===== src/rtl/mixcol_state_engine.sv =====
// Column-serial AES MixColumns / InvMixColumns engine.
// One 32-bit column is transformed in place per cycle, with a valid/ready handshake on each side.
module mixcol_state_engine #(
    parameter int NCOL = 4
) (
    input  logic                  clk,
    input  logic                  reset,
    input  logic                  in_valid,
    output logic                  in_ready,
    input  logic                  control,
    input  logic [32*NCOL-1:0]    state_in,
    output logic                  out_valid,
    input  logic                  out_ready,
    output logic [32*NCOL-1:0]    state_out,
    output logic                  busy
);

    localparam int CW = $clog2(NCOL);

    typedef enum logic [1:0] {
        IDLE,
        BUSY,
        DONE
    } state_t;

    state_t              state_reg;
    logic [CW-1:0]       col_cnt_reg;
    logic [32*NCOL-1:0]  work_reg;
    logic [32*NCOL-1:0]  work_next;
    logic                mode_reg;
    logic                in_ready_reg;
    logic                out_valid_reg;

    logic [31:0]         cols [NCOL];
    logic [31:0]         cur_col;
    logic [7:0]          a [4];
    logic [31:0]         mix_col;
    logic [31:0]         inv_col;
    logic [31:0]         new_col;

    function automatic logic [7:0] xt(input logic [7:0] b);
        return {b[6:0], 1'b0} ^ (b[7] ? 8'h1b : 8'h00);
    endfunction

    // Multiply by a 4-bit constant via the xtime chain b, 2b, 4b, 8b.
    function automatic logic [7:0] gmul(input logic [7:0] b, input logic [3:0] k);
        logic [7:0] p2;
        logic [7:0] p4;
        logic [7:0] p8;
        p2 = xt(b);
        p4 = xt(p2);
        p8 = xt(p4);
        return (k[0] ? b : 8'h00) ^ (k[1] ? p2 : 8'h00) ^
               (k[2] ? p4 : 8'h00) ^ (k[3] ? p8 : 8'h00);
    endfunction

    generate
        for (genvar gi = 0; gi < NCOL; gi++) begin : g_cols
            assign cols[gi] = work_reg[32*(NCOL-1-gi) +: 32];
            assign work_next[32*(NCOL-1-gi) +: 32] =
                (col_cnt_reg == CW'(gi)) ? new_col : work_reg[32*(NCOL-1-gi) +: 32];
        end
    endgenerate

    assign cur_col = cols[col_cnt_reg];

    // Row gi of each matrix is the base row rotated right by gi bytes.
    generate
        for (genvar gi = 0; gi < 4; gi++) begin : g_rows
            assign a[gi] = cur_col[31-8*gi -: 8];
            assign mix_col[31-8*gi -: 8] = gmul(a[gi], 4'h2) ^ gmul(a[(gi+1)%4], 4'h3) ^
                                           a[(gi+2)%4] ^ a[(gi+3)%4];
            assign inv_col[31-8*gi -: 8] = gmul(a[gi], 4'he) ^ gmul(a[(gi+1)%4], 4'hb) ^
                                           gmul(a[(gi+2)%4], 4'hd) ^ gmul(a[(gi+3)%4], 4'h9);
        end
    endgenerate

    assign new_col = mode_reg ? mix_col : inv_col;

    always_ff @(posedge clk or negedge reset) begin
        if (!reset) begin
            state_reg     <= IDLE;
            col_cnt_reg   <= '0;
            work_reg      <= '0;
            mode_reg      <= 1'b0;
            in_ready_reg  <= 1'b0;
            out_valid_reg <= 1'b0;
        end else begin
            case (state_reg)
                IDLE: begin
                    in_ready_reg <= 1'b1;
                    if (in_valid && in_ready_reg) begin
                        work_reg     <= state_in;
                        mode_reg     <= control;
                        col_cnt_reg  <= '0;
                        in_ready_reg <= 1'b0;
                        state_reg    <= BUSY;
                    end
                end
                BUSY: begin
                    work_reg    <= work_next;
                    col_cnt_reg <= col_cnt_reg + 1'b1;
                    if (col_cnt_reg == CW'(NCOL-1)) begin
                        out_valid_reg <= 1'b1;
                        state_reg     <= DONE;
                    end
                end
                DONE: begin
                    if (out_ready) begin
                        out_valid_reg <= 1'b0;
                        in_ready_reg  <= 1'b1;
                        state_reg     <= IDLE;
                    end
                end
                default: begin
                    in_ready_reg  <= 1'b0;
                    out_valid_reg <= 1'b0;
                    state_reg     <= IDLE;
                end
            endcase
        end
    end

    assign in_ready  = in_ready_reg;
    assign out_valid = out_valid_reg;
    assign state_out = out_valid_reg ? work_reg : '0;
    assign busy      = (state_reg != IDLE);

endmodule


===== config.mk =====
export PLATFORM = ihp-sg13g2
export DESIGN_NAME = mixcol_state_engine
export DESIGN_NICKNAME = d
export VERILOG_FILES = /design/src/rtl/mixcol_state_engine.sv
export SDC_FILE = /design/constraint.sdc
export NUM_CORES = 1
export LEC_CHECK = 0
export BUFFER_PORTS_ARGS = -buffer_cell sg13g2_buf_4
export CORE_ASPECT_RATIO = 1.25
export CORE_MARGIN = 20
export CORE_UTILIZATION = 40
export DETAILED_ROUTE_END_ITERATION = 7
export HOLD_SLACK_MARGIN = 0.15
export SLEW_MARGIN = 20
export SYNTH_ARGS = -nofsm -noshare
export SYNTH_HDL_FRONTEND = slang
export SYNTH_SLANG_ARGS = --single-unit
export TNS_END_PERCENT = 30

===== constraint.sdc =====
create_clock -name clk -period 1.82 [get_ports clk]
set_input_delay 0.091 -clock clk [delete_from_list [all_inputs] [get_ports clk]]
set_output_delay 0.091 -clock clk [all_outputs]
set_load 0.02 [all_outputs]

==> results.cfg, run 1 <==
[setup_path]
end_kind = flip-flop
cpMostUsedCell = xnor2_1
crit_family = XOR/XNOR gates
critPathLaunchType = flip-flop
rrSetupSlack_ns = -0.35
crit_fanout = 8
cp_slowest_cell = mux4_1
cp.buffers_inverters = 4
crit_chain = buf_16 -> mux4_1 -> xnor2_1 -> xnor2_1 -> buf_2 -> xor2_1 -> buf_2 -> xnor2_1 -> xnor2_1 -> o21ai_1 -> xnor2_1 -> buf_2 -> a22oi_1
slowest_delay_ns = 0.28
crit_type = reg -> reg
required_ns = 2.07
cp.arrival_ns = 2.42

[logic_synthesis]
yosys-top-cells-area = dfrbpq_1 (37%), xnor2_1 (17%), o21ai_1 (8.8%)
synthTopCellsByCount = xnor2_1 (207), o21ai_1 (172), dfrbpq_1 (135)
synth_ff_type = dfrbpq_1
syn_avg_cell_area_sq_um = 15.68
synthDominantCellAreaShare = 0.3732
synth_fp_nets = 1263
yosysSeqAreaShare = 0.3732
ys_seq_elements = 135
yosysMostFrequentCell = xnor2_1
ys_warn_count = 1
syn_inst = 1130
yosysTopAreaCell = dfrbpq_1
yosysUniqueCellTypes = 26
synth_area_sq_um = 17720

[route]
wire_per_inst_um = 32.33
wl_mm = 60.94
dr_wl_metal4_mm = 4.066
metal3_length_mm = 24.29
drc = 0
top_layer = Metal5
via_count = 11348
first_pass_iters = 5
drtIter0Drc = 881
metal2_length_mm = 32.56
ant_nets = 0
avgViaCountPerCell = 6.020

[floorplanning]
initial_utilization = 0.4095
num_rows = 61
chipWidth_um = 228.3
ioPinCount = 264
nWellTaps = 0
dieArea_sq_um = 62850
dieHeight_um = 275.3
core-area_sq_um = 43280

[global_route]
grt_max_degree = 17
overflow = 0
grt_pass1_vias = 11342
grt_pass1_wl_mm = 88.88
track_usage = 0.1260
antenna_found_initial = 0

[clock_tree]
cts_buffer_depth = 3
cts.root.buffer_cell = buf_8
cts_sinks = 135
clk_pin_slew_ns = 0.03
clk_latency_ns = 0.38
cts_buffers = 49
h-tree-depth = 5
cts_tree = built

[cells_and_area]
drive_gt1_frac = 0.2419
largest_reg_flops = 128
nNetsFinal = 2013
diodes = 0
fill_cells = 2073
stdcell_count = 1885
area_delta_synth_final_pct = 60.20
final_area_sq_um = 28390

[timing]
hold_viol = 0
period_share = 1.192
period_needed_ns = 2.170
report.final.slew_viol_count = 0
setup_viol = 128
tightestPinTransition_ns = 0.3241
relSlewSlack = 0.8707
rsz0062_at_grt = yes
fmax_mhz = 460.8
fin_skew_ns = 0.02434
drv_fanout = 1
fin_ws_ns = -0.3503

[place]
hpwl_mm = 48.20
place_area_sq_um = 23890
place.port_buffers = 263
dp.cells = 1644
gp_congestion = 0.5645

[outcome]
status = complete, but fails checks
violations = fanout limit, setup timing

[hold_path]
hold_path.class = in -> reg

[run]
cap_violations = 0
==> layer usage <==
layer / vias up / track usage
Metal5: - / 0
Metal4: 2 / 0.007295
Metal3: 504 / 0.1798
Metal2: 5384 / 0.3329
Metal1: 5458 / -
==> kinds of logic after synthesis <==
| family | after synthesis | synth area share |
|---|---|---|
| AND/OR/NAND/NOR | 325 | 0.1534 |
| AO/OA/AOI/OAI | 276 | 0.1487 |
| XOR/XNOR | 242 | 0.1982 |
| flip-flops | 135 | 0.3732 |
| buffers and inverters | 112 | 0.04955 |
| multiplexers | 40 | 0.07699 |
==> worst reg2reg max path, stage by stage, from the launching register on <==
cell	delay (ns)
dfrbpq_2	0.23
buf_16	0.11
mux4_1	0.29
xnor2_1	0.17
xnor2_1	0.13
buf_2	0.11
xor2_1	0.12
buf_2	0.10
xnor2_1	0.12
xnor2_1	0.10
o21ai_1	0.18
xnor2_1	0.16
buf_2	0.14
a22oi_1	0.08
==> final cells by class <==
class / count / area (sq um) / area share
flip-flops and latches: 135 / 6619 / 0.2331
inverters: 16 / 87.09 / 0.003067
multi-input cells: 883 / 10370 / 0.3653
repair buffers: 795 / 9771 / 0.3441
clock buffers: 49 / 1504 / 0.05298
clock inverters: 7 / 38.10 / 0.001342
==> through the flow <==
step / setup WS, ns / util / TNS [ns] / hold slack [ns]
2_1_floorplan: -0.1145 / - / -2.015 / 0.1880
3_3_place_gp: -0.2633 / 0.5518 / -19.49 / 0.2807
3_5_place_dp: -0.5810 / 0.5521 / -59.39 / 0.2945
4_1_cts: -0.2490 / 0.6488 / -19.33 / 0.2903
5_1_grt: -0.4586 / 0.6561 / -42.22 / 0.2336
6_report: -0.3503 / 0.6561 / -24.35 / 0.2977
==> final timing paths <==
path,from,endpoint,cells after the start
setup / recovery,col_cnt_reg[0]$_DFFE_PN0P_,cols[12]$_DFFE_PN0P_,13
hold / removal,state_in[23],cols[23]$_DFFE_PN0P_,4
setup reg to reg,col_cnt_reg[0]$_DFFE_PN0P_,cols[12]$_DFFE_PN0P_,13
hold reg to reg,cols[111]$_DFFE_PN0P_,cols[111]$_DFFE_PN0P_,2
max in group asynchronous,reset,cols[13]$_DFFE_PN0P_,5
min in group asynchronous,reset,cols[56]$_DFFE_PN0P_,3
==> repair_timing <==
item | 4_1_cts | 5_1_grt
resized for setup | 54 | 22
pin swaps | 70 | 67
hold endpoints to repair | 137 | 0
hold buffers | 133 | 0
setup buffers | 30 | 31
endpoints found under the setup margin | 130 | 136
==> layout by cell type, fill, tap and decap left out, types with 35 or more instances in the layout <==
master	instances
buf_1	293
buf_4	285
xnor2_1	207
o21ai_1	172
dlygate4sd3_1	133
dfrbpq_1	132
and2_1	129
nand2_1	108
buf_8	60
buf_2	52
a21oi_1	44
xor2_1	35
Power of run 1 is not shown: default switching activity piles up to over one toggle a cycle in this logic, so the estimate is an artifact.
==> inputs of run 2 (changes only) <==
--- a/config.mk
+++ b/config.mk
@@ -11,6 +11,7 @@
 export CORE_UTILIZATION = 40
 export DETAILED_ROUTE_END_ITERATION = 7
 export HOLD_SLACK_MARGIN = 0.15
+export REMOVE_ABC_BUFFERS = 1
 export SLEW_MARGIN = 20
 export SYNTH_ARGS = -nofsm -noshare
 export SYNTH_HDL_FRONTEND = slang
==> results.cfg, run 2 (same netlist as run 1, synthesis figures left out) <==
[outcome]
status = complete, but fails checks
violations = fanout limit, setup timing

[floorplanning]
ioPinCount = 264
initial_utilization = 0.4095
dieHeight_um = 275.3
chipWidth_um = 228.3
nWellTaps = 0
num_rows = 61
dieArea_sq_um = 62850
core-area_sq_um = 43280

[clock_tree]
clk_latency_ns = 0.38
cts.root.buffer_cell = buf_8
cts_buffers = 49
cts_buffer_depth = 3
clk_pin_slew_ns = 0.02
h-tree-depth = 5
cts_tree = built
cts_sinks = 135

[place]
hpwl_mm = 43.91
place.port_buffers = 263
dp.cells = 1620
gp_congestion = 0.5611

[route]
via_count = 10661
top_layer = Metal5
avgViaCountPerCell = 5.781
ant_nets = 0
metal2_length_mm = 28.50
drtIter0Drc = 516
wl_mm = 55.11
dr_wl_metal4_mm = 1.785
metal3_length_mm = 24.79
wire_per_inst_um = 29.89
drc = 0
first_pass_iters = 4

[setup_path]
crit_type = reg -> reg
slowest_delay_ns = 0.29
critPathLaunchType = flip-flop
cp.arrival_ns = 2.28
crit_start = col_cnt_reg[0]$_DFFE_PN0P_
r2r_start = col_cnt_reg[0]$_DFFE_PN0P_
crit_chain = buf_8 -> buf_16 -> mux4_1 -> buf_1 -> xnor2_1 -> buf_2 -> xnor2_1 -> xnor2_1 -> buf_1 -> xor2_1 -> xnor2_1 -> mux2_2 -> a22oi_1
required_ns = 2.05
crit_fanout = 7
cpMostUsedCell = xnor2_1
cp_slowest_cell = mux4_1
end_kind = flip-flop

[cells_and_area]
final_common_cell = buf_4
nNetsFinal = 1972
drive_gt1_frac = 0.2392
layout_common_cells = buf_4 (281), buf_1 (257), xnor2_1 (207)
stdcell_count = 1844
diodes = 0
fill_cells = 2175
area_delta_synth_final_pct = 56.76
largest_reg_flops = 128

[timing]
drv_fanout = 1
setup_viol = 128
fmax_mhz = 486.7
relSlewSlack = 0.8095
period_share = 1.129
rsz0062_at_grt = yes
fin_skew_ns = 0.01236
hold_viol = 0
period_needed_ns = 2.055
report.final.slew_viol_count = 0
tightestPinTransition_ns = 0.4775
setup_tns_ns = -17.47
fin_ws_ns = -0.2348

[global_route]
grt_pass1_wl_mm = 81.66
antenna_found_initial = 0
grt_max_degree = 17
overflow = 0
grt_pass1_vias = 10991
track_usage = 0.1139

[hold_path]
hold_path.class = reg -> reg
min-delay-start = cols[99]$_DFFE_PN0P_

[run]
cap_violations = 0
==> run 2: cell types whose count changed in the layout (fill, tap and decap cells not counted), sizes merged <==
cell and delta:
buf -41
==> run 2: stage by stage <==
stage | util | hold WS, ns | area (sq um) | worst slack [ns]
final | 0.6420 | 0.2951 | 27780 | -0.2348
after global routing | 0.6420 | 0.2822 | 27780 | -0.3424
after CTS | 0.6386 | 0.2601 | 27640 | -0.2319
after detailed placement | 0.5424 | 0.2873 | 23470 | -0.3690
after global placement | 0.5422 | 0.2823 | 23460 | -0.3448
after floorplan | - | 0.1880 | 16930 | -1.294
==> run 2: worst paths after layout <==
check,endpoint,slack [ns],depth (start not counted)
min reg2reg,cols[99]$_DFFE_PN0P_,0.30,2
min in group asynchronous,cols[22]$_DFFE_PN0P_,0.34,2
min,cols[99]$_DFFE_PN0P_,0.30,2
max reg2reg,cols[125]$_DFFE_PN0P_,-0.23,13
max in group asynchronous,cols[115]$_DFFE_PN0P_,0.83,5
max,cols[125]$_DFFE_PN0P_,-0.23,13
==> run 2: repair_timing <==
action,CTS,global route
hold buffers,133,0
pin swaps,53,39
resized for setup,58,11
setup endpoints to repair,128,128
endpoints found under the hold margin,151,0
cloned,0,0
setup buffers,22,15
==> run 2: critical path, delay by kind of cell, from the launching register on <==
family	cells	cell delay [ns]
XOR/XNOR	5	0.62
buffers and inverters	5	0.56
multiplexers	2	0.45
flip-flops	1	0.20
AO/OA/AOI/OAI	1	0.08
==> run 2: routing by layer <==
layer	global-route usage	vias up
Metal4	0	4
Metal3	0.1826	283
Metal5	0	-
Metal1	-	5365
Metal2	0.2827	5009
==> run 2: cell type report <==
type	count	area, sq um	share of cell area
inverter	16	87.09	0.003135
clock inverter	7	38.10	0.001371
sequential	135	6617	0.2382
timing repair buffer	754	9210	0.3315
clock buffer	49	1504	0.05414
multi-input combinational	883	10330	0.3717
Power of run 2 is left out for the same reason.
